<file path="config.mk">
export PLATFORM = ihp-sg13g2
export DESIGN_NAME = keypad_entry
export DESIGN_NICKNAME = d
export VERILOG_FILES = /design/src/rtl/keypad_entry.sv
export SDC_FILE = /design/constraint.sdc
export NUM_CORES = 1
export LEC_CHECK = 0
export BUFFER_PORTS_ARGS = -buffer_cell sg13g2_buf_2
export CORE_MARGIN = 22
export CORE_UTILIZATION = 35
export CTS_CLUSTER_DIAMETER = 50
export DETAILED_ROUTE_END_ITERATION = 8
export GPL_ROUTABILITY_DRIVEN = 0
export PLACE_DENSITY = 0.55
export SYNTH_ARGS = -nofsm -noshare
export SYNTH_HDL_FRONTEND = slang
export SYNTH_SLANG_ARGS = --single-unit
</file>
<file path="constraint.sdc">
create_clock -name clk -period 2.7 [get_ports clk]
set_clock_uncertainty 0.2 [all_clocks]
set_input_delay 0.675 -clock clk [delete_from_list [all_inputs] [get_ports clk]]
set_output_delay 0.675 -clock clk [all_outputs]
set_load 0.02 [all_outputs]
</file>
<file path="src/rtl/keypad_entry.sv">
// keypad_entry
//   Multi-slot decimal operand entry controller for the 24-game datapath.
//   Assembles NUM_SLOTS operands of up to DIGITS decimal digits each from
//   single-cycle key strobes. Supports enter, backspace and clear editing.
//
// Parameters
//   NUM_SLOTS  number of operands collected (1..8)
//   DIGITS     maximum decimal digits per operand (1..3)
//   VAL_W      bits per operand value (10**DIGITS-1 must fit)
//
// Ports
//   clk, rst    system clock; asynchronous active-high reset
//   key_strobe  one-cycle pulse qualifying key_code
//   key_code    0-9 digit, A enter, B backspace, C clear slot, D-F ignored
//   start       begin (or restart) an entry round
//   restart     abort to idle, clearing everything
//   slots       slot i value at bits [i*VAL_W +: VAL_W]
//   slot_valid  bit i set once slot i is committed
//   cur_slot    index of the slot being edited
//   cur_digits  digits typed into cur_slot
//   entering    high while in the ENTRY state
//   done        one-cycle pulse when the last slot commits
//   key_err     one-cycle pulse on a rejected key
module keypad_entry #(
  parameter int NUM_SLOTS = 4,
  parameter int DIGITS    = 2,
  parameter int VAL_W     = 10
) (
  input  logic                       clk,
  input  logic                       rst,
  input  logic                       key_strobe,
  input  logic [3:0]                 key_code,
  input  logic                       start,
  input  logic                       restart,
  output logic [NUM_SLOTS*VAL_W-1:0] slots,
  output logic [NUM_SLOTS-1:0]       slot_valid,
  output logic [2:0]                 cur_slot,
  output logic [1:0]                 cur_digits,
  output logic                       entering,
  output logic                       done,
  output logic                       key_err
);

  localparam logic [1:0] S_IDLE  = 2'd0;
  localparam logic [1:0] S_ENTRY = 2'd1;
  localparam logic [1:0] S_DONE  = 2'd2;

  localparam logic [3:0] KEY_ENTER = 4'hA;
  localparam logic [3:0] KEY_BACK  = 4'hB;
  localparam logic [3:0] KEY_CLEAR = 4'hC;

  localparam logic [2:0]       LAST_SLOT  = 3'(NUM_SLOTS - 1);
  localparam logic [1:0]       MAX_DIGITS = 2'(DIGITS);
  localparam logic [VAL_W+3:0] TEN_EXT    = (VAL_W + 4)'(10);
  localparam logic [VAL_W-1:0] TEN        = VAL_W'(10);

  logic [1:0]       state;
  logic [VAL_W-1:0] slot_val [NUM_SLOTS];
  logic [1:0]       slot_cnt [NUM_SLOTS];

  logic [VAL_W-1:0] cur_val;
  logic [1:0]       prev_cnt;
  logic [VAL_W-1:0] val_push;
  logic [VAL_W-1:0] val_pop;

  // Select the slot under edit and the digit count of the slot before it
  // (needed when backspace reopens the previous slot).
  // NOTE: every signal gets a default before the loop; without it the
  // unmatched-index paths would infer latches.
  always_comb begin
    cur_val  = '0;
    prev_cnt = '0;
    for (int i = 0; i < NUM_SLOTS; i++) begin
      if (3'(i) == cur_slot)         cur_val  = slot_val[i];
      if (3'(i) == cur_slot - 3'd1)  prev_cnt = slot_cnt[i];
    end
  end

  // Shift in a digit at VAL_W+4 bits; the parameter rule guarantees the
  // result fits VAL_W bits, so the cast only drops zero bits.
  assign val_push = VAL_W'(({4'b0000, cur_val} * TEN_EXT) + {{VAL_W{1'b0}}, key_code});
  assign val_pop  = cur_val / TEN;

  for (genvar g = 0; g < NUM_SLOTS; g++) begin : g_slots
    assign slots[g*VAL_W +: VAL_W] = slot_val[g];
  end

  // NOTE: sequential state uses non-blocking assignments only, so every
  // read in this block sees the pre-edge value.
  // NOTE: the slot register file is reset because its contents are outputs
  // that must read 0 during reset; it is small enough to be plain flops.
  always_ff @(posedge clk or posedge rst) begin
    if (rst) begin
      state      <= S_IDLE;
      slot_valid <= '0;
      cur_slot   <= '0;
      cur_digits <= '0;
      entering   <= 1'b0;
      done       <= 1'b0;
      key_err    <= 1'b0;
      for (int i = 0; i < NUM_SLOTS; i++) begin
        slot_val[i] <= '0;
        slot_cnt[i] <= '0;
      end
    end else begin
      done    <= 1'b0;
      key_err <= 1'b0;

      if (restart || start) begin
        // Both clear the round; a key strobe in the same cycle is dropped.
        for (int i = 0; i < NUM_SLOTS; i++) begin
          slot_val[i] <= '0;
          slot_cnt[i] <= '0;
        end
        slot_valid <= '0;
        cur_slot   <= '0;
        cur_digits <= '0;
        state      <= restart ? S_IDLE : S_ENTRY;
        entering   <= !restart;
      end else if (key_strobe && state == S_ENTRY) begin
        if (key_code <= 4'd9) begin
          if (cur_digits < MAX_DIGITS) begin
            for (int i = 0; i < NUM_SLOTS; i++)
              if (3'(i) == cur_slot) slot_val[i] <= val_push;
            cur_digits <= cur_digits + 2'd1;
          end else begin
            key_err <= 1'b1;
          end
        end else begin
          case (key_code)
            KEY_ENTER: begin
              if (cur_digits == 2'd0) begin
                key_err <= 1'b1;
              end else begin
                for (int i = 0; i < NUM_SLOTS; i++) begin
                  if (3'(i) == cur_slot) begin
                    slot_valid[i] <= 1'b1;
                    slot_cnt[i]   <= cur_digits;
                  end
                end
                if (cur_slot == LAST_SLOT) begin
                  state    <= S_DONE;
                  entering <= 1'b0;
                  done     <= 1'b1;
                end else begin
                  cur_slot   <= cur_slot + 3'd1;
                  cur_digits <= 2'd0;
                end
              end
            end
            KEY_BACK: begin
              if (cur_digits != 2'd0) begin
                for (int i = 0; i < NUM_SLOTS; i++)
                  if (3'(i) == cur_slot) slot_val[i] <= val_pop;
                cur_digits <= cur_digits - 2'd1;
              end else if (cur_slot != 3'd0) begin
                // Reopen the previous slot with its committed value intact.
                for (int i = 0; i < NUM_SLOTS; i++)
                  if (3'(i) == cur_slot - 3'd1) slot_valid[i] <= 1'b0;
                cur_slot   <= cur_slot - 3'd1;
                cur_digits <= prev_cnt;
              end else begin
                key_err <= 1'b1;
              end
            end
            KEY_CLEAR: begin
              for (int i = 0; i < NUM_SLOTS; i++)
                if (3'(i) == cur_slot) slot_val[i] <= '0;
              cur_digits <= 2'd0;
            end
            default: ;
          endcase
        end
      end
    end
  end

endmodule

</file>
# Word level (Yosys, flattened, before mapping)
# Index checks and enable logic that the tools add are counted.
# totals
register_bits	62
in_bits	9
# classes
n_mul	1
eq_ne	42
add_sub_neg	5
mux	94
order_cmp	2
n_reduce_logical	33
div_mod_pow	1
# op_table
cell	count
40-bit two-way mux	5
10-bit two-way mux	16
40-bit case mux with 2 select lines	1
3-bit != test (second input constant)	20
2-bit two-way mux	22
8-bit two-way mux	5
7-bit AND reduction	5
8-bit AND reduction	4
1-bit two-way mux	28
5-bit AND reduction	5
4-bit two-way mux	6
3-bit two-way mux	7
2-bit nonzero test	8
3-bit by 2-bit != test with 1-bit output (second input constant)	5
2-bit by 3-bit equality test with 1-bit output (first input constant)	4
4-bit equality test (second input constant)	3
4-bit != test (second input constant)	3
10-bit by 4-bit adder with 10-bit output	1
10-bit by 4-bit divider with 10-bit output (second input constant)	1
10-bit by 3-bit multiplier with 9-bit output (second input constant)	1
4-bit case mux with 2 select lines	1
1-bit by 3-bit equality test with 1-bit output (first input constant)	2
3-bit zero test	2
2-bit case mux with 3 select lines	1
20 further kinds	22

# Depth between registers and ports, before layout
# Gate-level depths: netlist of run 1.
# depth
depth_word	12
ltp_mapped	15
depth_no_buf	10

# Least setup slack after synthesis of run 1
# OpenSTA, ideal clock, no wires.
# synth_timing
path_kind	in2reg
startpoint	input key_code[1]
endpoint	register slot_val (netlist bit slots[0])
slack_ns	0.397
stages	11
arrival_time_ns	1.981
n_path_buf	4
setup_time_ns	0.122
path_cell_list	buf_1 and3_1 nand2_1 nor2b_1 o21ai_1 and3_1 buf_1 o21ai_1 buf_1 buf_1 mux2_1
# synth_via
elab_chain_cells	5
# synth_lines
item	line_no	source
start: declaration	32	input logic [3:0] key_code,
parallel branches: the longest is 5 deep, another holds 4-bit <= comparator	n/a	
end signal: indexed assignment	124	if (3'(i) == cur_slot) slot_val[i] <= val_push;
end signal: indexed assignment	154	if (3'(i) == cur_slot) slot_val[i] <= val_pop;
end: declaration	58	logic [VAL_W-1:0] slot_val [NUM_SLOTS];
# Several ways; the timed one is not identified. The select of a mux whose other input is x is not followed.
# A chain may end at the register's enable or synchronous reset.

# Worst setup path after layout of run 1
# layout_timing
startpoint	register cur_slot[1]
endpoint	register slot_val (netlist bit slots[10])
# layout_via
elab_chain_cells	12
# layout_lines
item	line_no	source
start: declaration	37	output logic [2:0] cur_slot,
start signal: assignment	146	cur_slot <= cur_slot + 3'd1;
start signal: assignment	160	cur_slot <= cur_slot - 3'd1;
3-bit zero test	74	if (3'(i) == cur_slot) cur_val = slot_val[i];
10-bit two-way mux (4 in a row)	74	
10-bit by 4-bit divider with 10-bit output	82	assign val_pop = cur_val / TEN;
10-bit two-way mux	154	
40-bit two-way mux	152	if (cur_digits != 2'd0) begin
40-bit case mux with 2 select lines	130	case (key_code)
40-bit two-way mux	121	if (key_code <= 4'd9) begin
40-bit two-way mux	120	end else if (key_strobe && state == S_ENTRY) begin
40-bit two-way mux	109	if (restart || start) begin
# Parallel ways exist; a longest one is shown, timed or not. The select of a mux whose other input is x is not followed.

==> results.json, run 1 <==
{
  "status": "finished, violations left",
  "violations": "max-fanout violations",
  "max_freq_ghz": 0.390,
  "min_period_ns": 2.57,
  "cts_sinks": 61,
  "crit_required_ns": 2.67,
  "hpwl_mm": 16.8,
  "layout.nets": 680,
  "sw_frac_of_total_pct": 21.8,
  "finalSetupViolCount": 0,
  "overflow": 0,
  "port_buffers": 60,
  "finalCritPeriodShare_pct": 95.0,
  "p_switching_mw": 0.661,
  "netlist_instances": 574,
  "dieArea_mm2": 0.0394,
  "final_cells": 672,
  "tap_cells": 0,
  "ys_top_cells_by_area": "dfrbpq_1 (36%), o21ai_1 (9.1%), nand2_1 (6.8%), mux2_1 (6.7%), mux4_1 (4.1%)",
  "wl_per_cell_um": 30.9,
  "start_kind": "flip-flop",
  "gr-usage-all-layers_pct": 7.22,
  "ctsHoldBuffers": 0,
  "synth_top_cell_by_area": "dfrbpq_1",
  "clkPwrFrac_pct": 40.4,
  "fin_util_pct": 41.5,
  "root_buffer": "buf_8",
  "area_growth_syn_to_layout_pct": 15.7,
  "ctsHtreeMaxLevel": 4,
  "synth_most_common_cell": "o21ai_1",
  "dp_cells": 649,
  "path_clk_slew_ns": 0.03,
  "worstMarginPinSlew_ns": 0.382,
  "synth_area_mm2": 0.00836,
  "antenna_cells": 0,
  "critPathKind": "reg -> reg",
  "p_comb_share_pct": 16.1,
  "grt_max_degree": 17,
  "route.detailed.drc": 0,
  "drtAntennaViolNets": 0,
  "synth.distinct_cells": 35,
  "antenna_found_initial": 0,
  "via_per_inst": 6.94,
  "drt_iter0_markers": 241,
  "p_int_mw": 2.37,
  "maxCapViolations": 0,
  "syn-num-nets": 583,
  "fin_setup_tns_ns": 0,
  "whs_ns": 0.0874,
  "die_h_um": 199,
  "yosys-top-cells-count": "o21ai_1 (84), nand2_1 (78), dfrbpq_1 (61), nor2_1 (32)",
  "drtPass1Iterations": 4,
  "crit_path_max_fanout": 8,
  "end_kind": "flip-flop",
  "vdd_drop_max_mv": 2.71,
  "synth.top_cell.area_share_pct": 35.8,
  "pwr-share-seq_pct": 43.5,
  "num_vias": 4663,
  "avgSynthCellArea_um2": 14.6,
  "insertion_delay_ns": 0.29,
  "synth_warnings": 1,
  "p_leak_nw": 898,
  "fp.dieW_um": 199,
  "final-hold-violation-count": 0,
  "io_pins": 61,
  "placed_cell_area_mm2": 0.00887,
  "relSlewSlack_pct": 84.8,
  "seq_area_frac_synth_pct": 35.8,
  "slew_violations": 0,
  "coreArea_mm2": 0.0233,
  "initial_core_util_pct": 35.9,
  "cts_tree": "done",
  "routed_wl_mm": 20.8,
  "grt_pass1_wl_mm": 32.5,
  "hold_path.class": "reg -> reg",
  "num_rows": 40,
  "grt_pass1_vias": 4721,
  "ys_ff_latch": 61,
  "layout-drive-gt1-share_pct": 13.5,
  "crit_arrival_ns": 2.53,
  "fanout_violations": 1,
  "p_per_area_mw_per_mm2": 313,
  "clk_path_buf_depth": 2,
  "synth_top_flop_cell": "dfrbpq_1",
  "cts_made_buffers": 17,
  "final_area_mm2": 0.00967
}
## power by group through the flow
| stage | Clock (mW) | Combinational [mW] | Sequential [mW] |
|---|---|---|---|
| global placement | 0 | 0.476 | 1.33 |
| detailed placement | 0 | 0.481 | 1.33 |
| finish | 1.23 | 0.487 | 1.32 |
| CTS | 1.24 | 0.483 | 1.32 |
| floorplan | 0 | 0.331 | 1.35 |
| global route | 1.29 | 0.533 | 1.33 |
## final cells by class
cell class	instances	area, µm²
clock buffer	17	749
clock inverter	3	16.3
fill	1491	13600
inverter	11	61.7
multi-input combinational	447	4760
sequential	61	2990
timing repair buffer	133	1090
## worst max-delay path, cell delays in order (launching register included)
cell	delay [ns]
dfrbpq_1	0.28
buf_2	0.16
mux2_1	0.18
a22oi_1	0.12
buf_1	0.19
nor2_2	0.10
buf_1	0.13
nand4_1	0.07
nand4_1	0.21
nor3_1	0.14
or3_1	0.12
nand4_1	0.19
o21ai_1	0.13
buf_2	0.12
mux2_1	0.10
## kinds of logic (layout without fill, tap and decap cells)
kind of cell           after synthesis  after routing  share of synthesized area [%]
buffers and inverters               66            164                           7.38
AO/OA/AOI/OAI                      149            149                           17.5
flip-flops                          61             61                           35.8
XOR/XNOR                            20             20                           3.47
multiplexers                        40             40                           10.8
AND/OR/NAND/NOR                    238            238                           25.1
## placed cells by master, fill, tap and decap left out
master,Yosys,layout
a21o_1,14,14
a21oi_1,31,31
a221oi_1,7,7
a22oi_1,13,13
and2_1,17,17
and2_2,1,1
and3_1,8,8
and4_1,3,3
buf_1,28,67
buf_16,1,16
buf_2,18,65
buf_4,5,1
buf_8,3,1
dfrbpq_1,61,60
dfrbpq_2,0,1
inv_1,10,13
inv_2,1,1
mux2_1,31,31
mux4_1,9,9
nand2_1,78,77
nand2_2,0,1
nand2b_1,9,9
nand3_1,29,29
nand3b_1,6,6
nand4_1,10,10
nor2_1,32,32
nor2_2,2,2
nor2b_1,4,4
nor2b_2,1,1
nor3_1,17,16
nor3_2,0,1
nor4_1,8,8
o21ai_1,84,84
or2_1,7,7
or3_1,4,4
or4_1,2,2
xnor2_1,16,16
xor2_1,4,4
## final timing paths
kind | depth (start not counted) | to | start | slack, ns
min in group asynchronous | 2 | done | rst | 0.56
worst min-delay path | 2 | slot_cnt[4] | slot_cnt[4] | 0.09
worst min register to register | 2 | slot_cnt[4] | slot_cnt[4] | 0.09
max in group asynchronous | 4 | slots[0] | rst | 1.21
worst max-delay path | 14 | slots[10] | cur_slot[1] | 0.13
worst max register to register | 14 | slots[10] | cur_slot[1] | 0.13
## routing by layer
layer | wire [µm] | share of wire, % | GRT usage, %
Metal3 | 8950 | 43 | 11.3
Metal2 | 11000 | 53 | 18.2
Metal5 | 19 | 0.091 | 0
Metal4 | 815 | 3.9 | 0.204
## through the flow
step	setup slack, ns	power [mW]
detailed placement	0.0827	1.81
global route	-0.00189	3.14
finish	0.134	3.03
CTS	0.0532	3.05
global placement	0.0996	1.81
floorplan	0.397	1.68
## what timing repair did
action | in CTS | in global routing
endpoints found under the setup margin | 0 | 20
gates resized for setup | 0 | 3
setup buffers | 0 | 3
## registers in the layout, summed over array words and instances (netlist names)
register / count
slot_valid: 4
key_err: 1
state: 2
done: 1
cur_slot: 3
cur_digits: 2
slot_cnt: 8
slots: 40
No activity file was read; power rests on OpenSTA's default activity.
==> run 2: changes to the inputs <==
==> constraint.sdc (replaced) <==
create_clock -name clk -period 2.7 [get_ports clk]
set_clock_uncertainty 0.2 [all_clocks]
set_input_delay 0.54 -clock clk [delete_from_list [all_inputs] [get_ports clk]]
set_output_delay 0.54 -clock clk [all_outputs]
set_load 0.02 [all_outputs]
==> run 2 against run 1 <==
The run still ends with max-fanout violations unresolved. Utilization fell by 0.062 points. Sequential share of layout area barely moved. Global-route usage fell by 0.14 points. Routed wire length rose by 0.28%. Highest routed layer is now Metal4. Die area did not move. Clock power barely moved. Largest cell class unchanged.
==> results.json, run 2 (same netlist as run 1, synthesis figures left out) <==
{
  "top_layer_used": "Metal4",
  "critPathKind": "reg -> reg",
  "insertion_delay_ns": 0.29,
  "layout-drive-gt1-share_pct": 13.1,
  "post_cts_resized": 0,
  "finalSetupViolCount": 0,
  "layout_commonest_cell": "o21ai_1",
  "violations": "max-fanout violations",
  "finalCritPeriodShare_pct": 93.5,
  "fp.dieW_um": 199,
  "grt_pass1_vias": 4561,
  "critPathTopFamily": "simple AND/OR/NAND/NOR gates",
  "worstMarginPinSlew_ns": 0.761,
  "min_period_ns": 2.52,
  "area_growth_syn_to_layout_pct": 15.5,
  "p_total_mw": 3.03,
  "route.detailed.drc": 0,
  "antenna_found_initial": 0,
  "maxCapViolations": 0,
  "grt_max_degree": 17,
  "p_per_area_mw_per_mm2": 314,
  "hold_path.class": "reg -> reg",
  "placed_cell_area_mm2": 0.00888,
  "fin_util_pct": 41.5,
  "num_vias": 4668,
  "fanout_violations": 1,
  "relSlewSlack_pct": 69.7,
  "gr-usage-all-layers_pct": 7.08,
  "final_cell_mix": "o21ai_1 (84), nand2_1 (78), buf_1 (66), buf_2 (64), dfrbpq_1 (61)",
  "max_freq_ghz": 0.396,
  "drtAntennaViolNets": 0,
  "grt_pass1_wl_mm": 31.3,
  "hpwl_mm": 16.8,
  "final-hold-violation-count": 0,
  "layout.nets": 679,
  "p_leak_nw": 905,
  "rsz0062_at_grt": "false",
  "largest_reg_flops": 40,
  "cts_made_buffers": 17,
  "crit_path_max_fanout": 7,
  "port_buffers": 60,
  "cts_tree": "done",
  "coreArea_mm2": 0.0233,
  "io_pins": 61,
  "start_kind": "flip-flop",
  "slew_violations": 0,
  "routed_wl_mm": 20.8,
  "fillers": 1464,
  "path_clk_slew_ns": 0.03,
  "wirelength_metal2_mm": 10.8,
  "tap_cells": 0,
  "post-cts-setup-buffers": 0,
  "num_rows": 40,
  "drt_iter0_markers": 325,
  "drtPass1Iterations": 5,
  "slowest_stage": "nor3_1",
  "die_h_um": 199,
  "crit_chain": "buf_1 > mux4_1 > and2_1 > buf_1 > nor2_1 > a22oi_1 > a21oi_1 > nor2_2 > a21oi_1 > nor3_1 > nor3_1 > o21ai_1",
  "antenna_cells": 0,
  "regArea_mm2": 0.00299,
  "metal3WireLength_mm": 8.97,
  "end_kind": "flip-flop",
  "status": "finished, violations left",
  "overflow": 0,
  "multi_input_area_mm2": 0.00475,
  "dieArea_mm2": 0.0394,
  "path_buf_inv": 2,
  "critPathMaxStageDelay_ns": 0.39,
  "wl_per_cell_um": 31.0,
  "ctsHoldBuffers": 0,
  "final_cells": 671,
  "dp_cells": 649,
  "clk_path_buf_depth": 2,
  "cts_sinks": 61,
  "crit_required_ns": 2.66,
  "fin_setup_tns_ns": 0,
  "root_buffer": "buf_8",
  "ctsHtreeMaxLevel": 4,
  "crit_arrival_ns": 2.48,
  "via_per_inst": 6.96,
  "wl_metal4_mm": 1.05,
  "vdd_drop_max_mv": 4.47,
  "initial_core_util_pct": 35.9,
  "final_area_mm2": 0.00966
}
==> run 2: changes by cell type in the layout (fill, tap and decap cells not counted), sizes merged <==
cell / delta
buf: -1
==> run 2: path summary, 6_finish.rpt <==
path                            slack [ns]        start           to  cells past startpoint
worst min register to register        0.08  slot_cnt[7]  slot_cnt[7]                      2
max in group asynchronous             1.35          rst    slots[27]                      5
worst max register to register        0.18  cur_slot[0]     slots[1]                     12
worst max-delay path                  0.18  cur_slot[0]     slots[1]                     12
worst min-delay path                  0.08  slot_cnt[7]  slot_cnt[7]                      2
min in group asynchronous             0.32          rst     slots[3]                      2
==> run 2: layout make-up <==
cell class                 instances  share of cell area, %
clock buffer                      17                   7.76
clock inverter                     3                  0.169
inverter                          11                  0.639
multi-input combinational        447                   49.2
sequential                        61                   30.9
timing repair buffer             132                   11.3
==> run 2: report_power, final <==
part / internal, mW / switching (mW)
clock: 0.888 / 0.340
sequential: 1.29 / 0.0270
combinational: 0.194 / 0.294
total: 2.37 / 0.662
==> run 2: layer usage <==
metal / vias to the layer above / GRT usage [%]
Metal1: 2290 / -
Metal2: 2197 / 18.2
Metal3: 181 / 10.9
Metal4: 0 / 0.170
Metal5: - / 0
==> run 2: stage by stage <==
step           setup WS (ns)  hold WS [ns]
5_1_grt              0.00360        0.0995
3_5_place_dp           0.143        0.0793
2_1_floorplan          0.509        0.0623
4_1_cts                0.131        0.0868
3_3_place_gp           0.167        0.0779
6_report               0.176        0.0848
==> run 2: worst register-to-register path, stage delays in order, from the launching register on <==
cell	delay, ns
dfrbpq_1	0.18
buf_1	0.20
mux4_1	0.37
and2_1	0.18
buf_1	0.14
nor2_1	0.07
a22oi_1	0.07
a21oi_1	0.18
nor2_2	0.13
a21oi_1	0.11
nor3_1	0.05
nor3_1	0.39
o21ai_1	0.13
